===== src/rtl/spike_rate_decoder.sv =====
// rtl/spike_rate_decoder.sv - windowed spike-rate and inter-spike-interval decoder (option: SPIKE_EDGE_DETECT_EN)
module spike_rate_decoder #(
    parameter int WINDOW_LOG2 = 4,
    parameter int CNT_W       = 8,
    parameter int ISI_W       = 8
) (
    input  logic             clk,
    input  logic             rst_n,
    input  logic             ena,
    input  logic             clear,
    input  logic             spike_in,
    output logic [CNT_W-1:0] rate_out,
    output logic             rate_valid,
    output logic             rate_sat,
    output logic [ISI_W-1:0] last_isi,
    output logic             isi_valid
);

    localparam logic [WINDOW_LOG2-1:0] WIN_MAX = '1;
    localparam logic [WINDOW_LOG2-1:0] WIN_ONE = WINDOW_LOG2'(1);

    logic [WINDOW_LOG2-1:0] win_cnt_q, win_cnt_d;
    logic [CNT_W-1:0]       cnt_q, cnt_d;
    logic [ISI_W-1:0]       isi_cnt_q, isi_cnt_d;
    logic                   seen_spike_q, seen_spike_d;
    logic [CNT_W-1:0]       rate_out_q, rate_out_d;
    logic                   rate_sat_q, rate_sat_d;
    logic                   rate_valid_q, rate_valid_d;
    logic [ISI_W-1:0]       last_isi_q, last_isi_d;
    logic                   isi_valid_q, isi_valid_d;

    logic                   s;
    logic [CNT_W:0]         cnt_sum;
    logic [CNT_W-1:0]       cnt_next;
    logic [ISI_W:0]         isi_sum;
    logic [ISI_W-1:0]       isi_next;

`ifdef SPIKE_EDGE_DETECT_EN
    logic spike_d_q, spike_d_d;

    // A held-high pulse only counts on its first enabled cycle
    assign s = spike_in & ~spike_d_q;

    // Previous enabled-cycle spike level for edge detection
    always_ff @(posedge clk or negedge rst_n) begin
        if (!rst_n) spike_d_q <= 1'b0;
        else        spike_d_q <= spike_d_d;
    end

    // spike_d follows the input only while enabled, and forgets on clear
    always_comb begin
        spike_d_d = spike_d_q;
        if (clear)    spike_d_d = 1'b0;
        else if (ena) spike_d_d = spike_in;
    end
`else
    assign s = spike_in;
`endif

    // Saturating increments; the extra top bit flags overflow
    assign cnt_sum  = {1'b0, cnt_q} + {{CNT_W{1'b0}}, s};
    assign cnt_next = cnt_sum[CNT_W] ? '1 : cnt_sum[CNT_W-1:0];
    assign isi_sum  = {1'b0, isi_cnt_q} + {{ISI_W{1'b0}}, 1'b1};
    assign isi_next = isi_sum[ISI_W] ? '1 : isi_sum[ISI_W-1:0];

    // State registers
    always_ff @(posedge clk or negedge rst_n) begin
        if (!rst_n) begin
            win_cnt_q    <= '0;
            cnt_q        <= '0;
            isi_cnt_q    <= '0;
            seen_spike_q <= 1'b0;
            rate_out_q   <= '0;
            rate_sat_q   <= 1'b0;
            rate_valid_q <= 1'b0;
            last_isi_q   <= '0;
            isi_valid_q  <= 1'b0;
        end else begin
            win_cnt_q    <= win_cnt_d;
            cnt_q        <= cnt_d;
            isi_cnt_q    <= isi_cnt_d;
            seen_spike_q <= seen_spike_d;
            rate_out_q   <= rate_out_d;
            rate_sat_q   <= rate_sat_d;
            rate_valid_q <= rate_valid_d;
            last_isi_q   <= last_isi_d;
            isi_valid_q  <= isi_valid_d;
        end
    end

    // Next-state: clear beats everything, ena gates all counting
    always_comb begin
        win_cnt_d    = win_cnt_q;
        cnt_d        = cnt_q;
        isi_cnt_d    = isi_cnt_q;
        seen_spike_d = seen_spike_q;
        rate_out_d   = rate_out_q;
        rate_sat_d   = rate_sat_q;
        last_isi_d   = last_isi_q;
        rate_valid_d = 1'b0;
        isi_valid_d  = 1'b0;

        if (clear) begin
            win_cnt_d    = '0;
            cnt_d        = '0;
            isi_cnt_d    = '0;
            seen_spike_d = 1'b0;
        end else if (ena) begin
            if (win_cnt_q == WIN_MAX) begin
                // Window closes; the spike in this final cycle is included
                rate_out_d   = cnt_next;
                rate_sat_d   = cnt_sum[CNT_W];
                rate_valid_d = 1'b1;
                cnt_d        = '0;
                win_cnt_d    = '0;
            end else begin
                cnt_d        = cnt_next;
                win_cnt_d    = win_cnt_q + WIN_ONE;
            end

            if (s) begin
                isi_cnt_d    = '0;
                seen_spike_d = 1'b1;
                if (seen_spike_q) begin
                    last_isi_d  = isi_next;
                    isi_valid_d = 1'b1;
                end
            end else begin
                isi_cnt_d = isi_next;
            end
        end
    end

    assign rate_out   = rate_out_q;
    assign rate_sat   = rate_sat_q;
    assign rate_valid = rate_valid_q;
    assign last_isi   = last_isi_q;
    assign isi_valid  = isi_valid_q;

endmodule


===== config.mk =====
export PLATFORM = asap7
export DESIGN_NAME = spike_rate_decoder
export DESIGN_NICKNAME = d
export VERILOG_FILES = /design/src/rtl/spike_rate_decoder.sv
export SDC_FILE = /design/constraint.sdc
export NUM_CORES = 1
export LEC_CHECK = 0
export BUFFER_PORTS_ARGS = -buffer_cell BUFx2_ASAP7_75t_R
export CORE_AREA = 1 1 10.1 10.3
export CORNER = TC
export DETAILED_ROUTE_END_ITERATION = 10
export DIE_AREA = 0 0 11.1 11.3
export HOLD_SLACK_MARGIN = 8.0
export PLACE_DENSITY = 0.66
export SYNTH_ARGS = -nofsm -noshare
export SYNTH_HDL_FRONTEND = slang
export SYNTH_SLANG_ARGS = --single-unit

===== constraint.sdc =====
# times in ps, capacitances in fF
create_clock -name clk -period 510 [get_ports clk]
set_input_delay 127.5 -clock clk [delete_from_list [all_inputs] [get_ports clk]]
set_output_delay 127.5 -clock clk [all_outputs]
set_load 2 [all_outputs]

==> impl_metrics.ini, run 1 <==
[routing]
wl_per_cell_um = 1.472
ant_nets = 0
m2Wirelength_um = 223
drc = 0
m3_length_um = 223
vias = 2082
viasPerCell = 6.035
routed_wl_um = 508
drt-initial-drc-count = 61
m4RoutedLength_um = 43
first_pass_iters = 2

[floorplan]
ioPinCount = 24
chipHeight_um = 11.30
start_util_pct = 38.27
die_w_um = 11.10
core_region_area_um2 = 83.28
rows = 34
die-area_um2 = 125.4

[clock_tree]
clk_pin_slew_ps = 33
cts_resized = 0
postCtsSetupRepairBufs = 0
numCtsBuffers = 5
clock_latency_ps = 52
cts_tree = done
clockBufferDepth = 2
clockRootBuffer = BUFx2
numClockSinks = 40
ctsHoldBuffers = 0
htreeDepth = 2

[placement]
pre_cts_ws_ps = 152.1
dp_hpwl_um = 373.4
io_buffers = 23
gp_congestion = 0.5317

[sta]
period_share_pct = 59.41
hold-worst-slack_ps = 56.52
tns_ps = 0
worst_pin_slew_ps = 173.6
clock_skew_ps = 4.251
hold_viol = 0
setup_viol = 0
drv_slew = 0
rsz0062_at_grt = false
relSlewSlack_pct = 45.74
min_period_ps = 303.0
fmax_ghz = 3.300
setup_ws_ps = 207.0

[setup_path]
rr_worst_depth = 4
worst-path-max-fanout = 11
cp-end-kind = register
start_kind = input pin
path_class = input pin to register
crit_required_ps = 545
arrival_ps = 338

[pwr]
internal_power_uw = 102.6
seq_power_share_pct = 48.7
combPwrFrac_pct = 19.5
ir_worst_vdd_v = 0.001013
p_per_area_mw_per_mm2 = 4080
clockPowerShare_pct = 31.8
p_leak_nw = 24.83
switchingPower_uw = 49.14
report.power.total_uw = 151.7
swShare_pct = 32.39

[synthesis]
netlist_instances = 216
syn_area_um2 = 31.87
yosysWarnings = 1
ys_ff_latch = 40
async_flop_share_pct = 100.0
avgSynthCellArea_um2 = 0.1476
ys_types = 34
yosysSeqAreaShare_pct = 47.58
synth_ff_type = DFFASRHQNx1

[layout]
final_nets = 282
fin_util_pct = 44.66
area_growth_pct = 16.70
drive_gt1_share_pct = 26.35
diodes = 0

[worst_hold_path]
hold_path.class = register to register
whs_path_depth = 1

[global_routing]
grt_pass1_wl_um = 849
grt_max_degree = 41
grtUsagem2_pct = 13.47
grt_pass1_vias = 1828
grt_busiest_layer = M2
grt-ovfl-total = 0
grt_usage_pct = 5.178
grt.m3_usage_pct = 8.958
use_m4_pct = 1.518

[flow_run]
max-cap-violations = 0

[run_status]
status = finished, final reports clean
[cell usage after synthesis (2+ instances only)]
master	number	area share [%]
DFFASRHQNx1	40	48
INVx1	33	4.5
AO21x1	13	3.6
NAND2x1	12	3.3
AND2x2	11	3.0
OR3x1	11	3.0
AND3x1	10	2.7
AOI21x1	8	2.9
NOR2x1	7	1.9
OA21x2	7	2.2
OR4x1	7	2.2
AO32x1	6	2.2
BUFx2	5	1.1
OA31x2	5	3.4
XNOR2x2	5	2.5
AND4x1	4	1.3
OAI21x1	4	1.5
OAI22x1	4	1.8
OR2x2	4	1.1
AO22x1	2	0.82
AO31x2	2	1.5
BUFx3	2	0.55
INVx2	2	0.37
OA22x2	2	0.91
[placed cells by master, fill, tap and decap left out]
master       synthesis  routed
OAI21x1              4       4
OA211x2              1       1
OR2x2                4       4
OR3x2                1       1
OR3x1               11      11
XOR2x2               1       1
DFFASRHQNx1         40      40
TIEHIx1              1      40
OAI22x1              4       4
AO221x1              1       1
OA22x2               2       2
BUFx10               0       1
BUFx2                5      29
OA21x2               7       7
AND3x1              10      10
NOR3x1               1       1
AO22x1               2       2
INVx1               33      33
NAND2x1             12      12
AOI21x1              8       8
AND2x2              11      11
NOR2x1               7       7
AND4x1               4       4
XNOR2x2              5       5
AO32x1               6       6
INVx2                2       2
INVx5                1       1
AO21x2               1       1
OR4x1                7       7
AOI22x1              1       1
AO31x2               2       2
AO21x1              13      13
OA31x2               5       5
[state kept, by name, summed over array words and instances, names as in the netlist]
| register | flops |
|---|---|
| isi_cnt_q | 8 |
| rate_sat | 1 |
| win_cnt_q | 4 |
| seen_spike_q | 1 |
| rate_out | 8 |
| cnt_q | 8 |
| last_isi | 8 |
| isi_valid | 1 |
| rate_valid | 1 |
[logic make-up after synthesis]
| family | share of synthesized area [%] |
|---|---|
| compound gates | 22.46 |
| xor+xnor | 3.019 |
| buf+inv | 7.365 |
| flops | 47.58 |
| other cells | 0.1372 |
| simple gates | 19.44 |
[per-layer routing]
layer  up-vias  part of all wire [%]
M6           0                     0
M1         816                     -
M5           0                   3.3
M3         102                    44
M4          15                   8.5
M7           -                     0
M2        1149                    44
[final timing paths]
| path | end | start | slack (ps) |
|---|---|---|---|
| worst max register to register | rate_out[3] | cnt_q[0] | 233 |
| worst max-delay path | last_isi[5] | spike_in | 207 |
| worst min register to register | rate_out[7] | rate_out[7] | 57 |
| max in group asynchronous | cnt_q[6] | rst_n | 371 |
| min in group asynchronous | last_isi[0] | rst_n | 99 |
| worst min-delay path | rate_out[7] | rate_out[7] | 57 |
[worst max-delay path: stages]
cell	delay, ps
BUFx2	29
INVx1	27
OR4x1	75
INVx5	29
OA211x2	30
AO21x2	16
[metrics by stage]
step	cells	cell area (µm²)
3_3_place_gp	338	36.55
2_1_floorplan	255	33.58
5_1_grt	345	37.19
6_report	345	37.19
4_1_cts	345	37.19
3_5_place_dp	338	36.55
[power groups by stage]
stage          clock network [mW]  registers, mW  logic (mW)
3_5_place_dp                    0         0.0762      0.0299
5_1_grt                    0.0518         0.0745      0.0316
3_3_place_gp                    0         0.0762      0.0298
6_report                   0.0482         0.0739      0.0296
4_1_cts                    0.0492         0.0740      0.0300
2_1_floorplan                   0         0.0753      0.0215
[layout make-up]
cell class / instances / area [µm²]
fill: 458 / 46.09
tie: 40 / 1.750
multi-input combinational: 131 / 14.32
clock buffer: 7 / 0.6415
timing repair buffer: 23 / 1.677
inverter: 36 / 1.662
sequential: 40 / 15.16
tap: 68 / 1.983
No activity file was read; power rests on OpenSTA's default activity.
==> inputs of run 2 (changes only) <==
==> constraint.sdc (replaced) <==
# times in ps, capacitances in fF
create_clock -name clk -period 300 [get_ports clk]
set_input_delay 75 -clock clk [delete_from_list [all_inputs] [get_ports clk]]
set_output_delay 75 -clock clk [all_outputs]
set_load 2 [all_outputs]
==> impl_metrics.ini, run 2 (same netlist as run 1, synthesis figures left out) <==
[run_status]
status = finished, final reports clean

[sta]
min_period_ps = 272.2
setup_viol = 0
hold_viol = 0
rsz0062_at_grt = false
tns_ps = 0
clock_skew_ps = 5.487
period_share_pct = 90.72
drv_slew = 0
relSlewSlack_pct = 46.40
worst_pin_slew_ps = 171.5
hold-worst-slack_ps = 47.26
fmax_ghz = 3.674

[layout]
area_growth_pct = 18.80
fin_util_pct = 45.47
drive_gt1_share_pct = 28.17
stdcell_count = 352
final_nets = 288
diodes = 0
num-fill-cells = 466
most-common-layout-cells = DFFASRHQNx1, TIEHIx1, INVx1

[routing]
drc = 0
routed_wl_um = 523
vias = 2126
viasPerCell = 6.040
drt-initial-drc-count = 28
ant_nets = 0
wl_per_cell_um = 1.486
first_pass_iters = 4

[setup_path]
cp-end-kind = register
crit_required_ps = 347
r2r_slack_ps = 28
critical_path.cell_chain = OR4x1 -> OR3x2 -> INVx2 -> AND2x2 -> AOI22x1
slowest_delay_ps = 81
arrival_ps = 319
start_kind = register
worst-path-max-fanout = 15
path_class = register to register
cp_slowest_cell = DFFASRHQNx1

[flow_run]
max-cap-violations = 0

[clock_tree]
numCtsBuffers = 5
postCtsSetupRepairBufs = 0
clk_pin_slew_ps = 38
cts_tree = done
htreeDepth = 2
numClockSinks = 40
clockBufferDepth = 2
cts_resized = 0
clock_latency_ps = 55
ctsHoldBuffers = 0
clockRootBuffer = BUFx2

[pwr]
switchingPower_uw = 87.31
p_leak_nw = 25.77
p_per_area_mw_per_mm2 = 7114
seq_power_share_pct = 46.5
swShare_pct = 32.41
combPwrFrac_pct = 19.5
clockPowerShare_pct = 34.1
ir_worst_vdd_v = 0.001913
internal_power_uw = 182.0

[floorplan]
ioPinCount = 24
die_w_um = 11.10
chipHeight_um = 11.30
core_region_area_um2 = 83.28
start_util_pct = 38.27
rows = 34
die-area_um2 = 125.4

[global_routing]
grt_max_degree = 41
grt-ovfl-total = 0
grt_usage_pct = 5.314
grt_pass1_wl_um = 870
grt_pass1_vias = 1924

[placement]
dp_cells = 344
io_buffers = 23
dp_hpwl_um = 386.6
gp_congestion = 0.5438

[worst_hold_path]
hold_path.class = input pin to asynchronous set/reset pin
[run 2: cell count changes in the layout (fill, tap and decap cells not counted)]
cell,delta
BUFx10,-1
BUFx2,-1
BUFx3,+6
BUFx8,+2
INVx3,+1
[run 2: metal layers]
layer / track usage, % / vias to the layer above / routed length, µm
M5: 1.741 / 0 / 17
M7: 0 / - / 0
M3: 10.09 / 97 / 248
M6: 0 / 0 / 0
M1: - / 829 / -
M4: 1.647 / 19 / 45
M2: 12.59 / 1181 / 211
[run 2: per-stage QoR]
| step | setup slack [ps] | instance area (µm²) | total power [mW] |
|---|---|---|---|
| global route | 19.52 | 37.86 | 0.2806 |
| global placement | 27.54 | 37.08 | 0.1821 |
| floorplan | 47.13 | 33.58 | 0.1646 |
| finish | 27.85 | 37.86 | 0.2694 |
| detailed placement | 23.56 | 37.08 | 0.1822 |
| CTS | 28.94 | 37.86 | 0.2729 |
[run 2: final timing paths]
kind | from | end | cells after the start
max in group asynchronous | rst_n | rate_out[7] | 1
hold / removal | rst_n | last_isi[3] | 1
hold reg to reg | last_isi[7] | last_isi[7] | 1
setup reg to reg | win_cnt_q[0] | rate_out[7] | 5
min in group clk | last_isi[7] | last_isi[7] | 1
setup / recovery | win_cnt_q[0] | rate_out[7] | 5
[run 2: final cells by class]
type | count | area (µm²) | share of cell area, %
Clock buffer | 7 | 0.7144 | 1.887
Clock inverter | 1 | 0.07290 | 0.1925
Inverter | 36 | 1.662 | 4.390
Multi-Input combinational cell | 131 | 14.32 | 37.81
Sequential cell | 40 | 15.16 | 40.05
Tap cell | 68 | 1.983 | 5.237
Tie cell | 40 | 1.750 | 4.621
Timing Repair Buffer | 29 | 2.202 | 5.814
[run 2: power by group through the flow]
stage	registers [mW]	clock network [mW]	logic [mW]
floorplan	0.128	0	0.0366
CTS	0.125	0.0946	0.0531
finish	0.125	0.0917	0.0524
global placement	0.129	0	0.0529
detailed placement	0.129	0	0.0529
global route	0.126	0.0984	0.0562
[run 2: worst max-delay path, delay by kind of cell, from the launching register on]
kind | cells | cell delay (ps)
and+or+nand+nor | 3 | 138
AOI/OAI and AO/OA | 1 | 12
buffers and inverters | 1 | 30
DFF | 1 | 81
==> inputs of run 3 (changes only) <==
==> config.mk (replaced) <==
export PLATFORM = asap7
export DESIGN_NAME = spike_rate_decoder
export DESIGN_NICKNAME = d
export VERILOG_FILES = /design/src/rtl/spike_rate_decoder.sv
export SDC_FILE = /design/constraint.sdc
export NUM_CORES = 1
export LEC_CHECK = 0
export BUFFER_PORTS_ARGS = -buffer_cell BUFx4_ASAP7_75t_R
export CORE_AREA = 1 1 8.5 8.7
export CORNER = TC
export CTS_BUF_LIST = BUFx16f_ASAP7_75t_R
export DETAILED_ROUTE_END_ITERATION = 10
export DIE_AREA = 0 0 9.5 9.7
export HOLD_SLACK_MARGIN = 8.0
export PLACE_DENSITY = 0.87
export SYNTH_ARGS = -nofsm -noshare
export SYNTH_HDL_FRONTEND = slang
export SYNTH_SLANG_ARGS = --single-unit
==> impl_metrics.ini, run 3 (same netlist as run 1, synthesis figures left out) <==
[setup_path]
cp-end-kind = register
crit_start = cnt_q[1]
start_kind = register
worst-path-max-fanout = 10
crit_required_ps = 321
arrival_ps = 293
path_class = register to register
reg2reg_from = cnt_q[1]

[global_routing]
grt_usage_pct = 7.630
grt_max_degree = 41
grt-ovfl-total = 0
grt_busiest_layer = M2
grt.m3_usage_pct = 15.58
use_m4_pct = 2.658
grt_pass1_wl_um = 917
grt_pass1_vias = 1972
grtUsagem2_pct = 16.80

[clock_tree]
postCtsSetupRepairBufs = 0
numCtsBuffers = 5
cts_tree = done
cts_resized = 0
clk_pin_slew_ps = 11
clockBufferDepth = 2
clockRootBuffer = BUFx16f
clock_latency_ps = 41
numClockSinks = 40
htreeDepth = 2
ctsHoldBuffers = 0

[floorplan]
ioPinCount = 24
die_w_um = 9.500
core_region_area_um2 = 56.34
rows = 28
chipHeight_um = 9.700
start_util_pct = 56.57
die-area_um2 = 92.15

[sta]
clock_skew_ps = 2.827
min_period_ps = 272.3
fmax_ghz = 3.672
setup_viol = 0
worst_pin_slew_ps = 104.0
hold_viol = 0
rsz0062_at_grt = false
period_share_pct = 90.77
hold-worst-slack_ps = 48.27
tns_ps = 0
relSlewSlack_pct = 67.49
drv_slew = 0

[layout]
final_nets = 288
stdcell_count = 340
diodes = 0
drive_gt1_share_pct = 28.17
num-fill-cells = 281
most-common-layout-cells = DFFASRHQNx1, TIEHIx1, INVx1
area_growth_pct = 22.92

[placement]
dp_cells = 332
io_buffers = 23
gp_congestion = 0.5429
dp_hpwl_um = 396.2

[routing]
vias = 2180
m4RoutedLength_um = 67
wl_per_cell_um = 1.621
ant_nets = 0
first_pass_iters = 3
viasPerCell = 6.412
drc = 0
m2Wirelength_um = 188
drt-initial-drc-count = 52
m3_length_um = 282
routed_wl_um = 551

[pwr]
p_per_area_mw_per_mm2 = 9326
ir_worst_vdd_v = 0.003390
p_leak_nw = 29.43

[worst_hold_path]
hold_path.class = input pin to asynchronous set/reset pin

[run_status]
status = finished, final reports clean

[flow_run]
max-cap-violations = 0
run 3: area by class of cell:
cell class | instances | area, µm² | share of cell area, %
timing repair buffer | 29 | 2.872 | 7.332
tie | 40 | 1.750 | 4.466
clock inverter | 3 | 0.1750 | 0.4466
multi-input combinational | 131 | 14.32 | 36.55
clock buffer | 5 | 1.604 | 4.094
tap | 56 | 1.633 | 4.168
sequential | 40 | 15.16 | 38.70
inverter | 36 | 1.662 | 4.243
run 3: worst paths after layout:
path	slack, ps	endpoint	cells past startpoint
setup / recovery	28	rate_out[3]	4
hold / removal	48	last_isi[2]	1
setup reg to reg	28	rate_out[3]	4
hold reg to reg	58	last_isi[6]	1
max in group asynchronous	218	win_cnt_q[3]	1
min in group clk	58	last_isi[6]	1
run 3: critical path: stages (launching register included):
cell and delay, ps:
DFFASRHQNx1 70, NOR2x1 33, AND4x1 62, AND3x1 50, OA31x2 36
run 3: power breakdown:
| group | leakage (nW) | internal (mW) | total [mW] | switching (mW) |
|---|---|---|---|---|
| registers | 6.38 | 0.120 | 0.127 | 0.00685 |
| logic | 20.3 | 0.0288 | 0.0587 | 0.0298 |
| clock network | 2.71 | 0.117 | 0.180 | 0.0624 |
| total | 29.4 | 0.266 | 0.365 | 0.0991 |
run 3: per-layer routing:
metal | vias up | share of wire (%)
M7 | - | 0
M6 | 0 | 0
M5 | 0 | 2.2
M4 | 16 | 12
M3 | 146 | 51
M2 | 1189 | 34
M1 | 829 | -
run 3: stage by stage:
stage	area (µm²)	total power, mW	setup slack, ps	utilization, %
detailed placement	37.40	0.1875	17.37	66.38
global route	39.18	0.3755	22.51	69.54
floorplan	33.58	0.1646	47.13	-
CTS	39.18	0.3668	31.43	69.54
finish	39.18	0.3654	27.69	69.54
global placement	37.40	0.1868	21.54	66.38
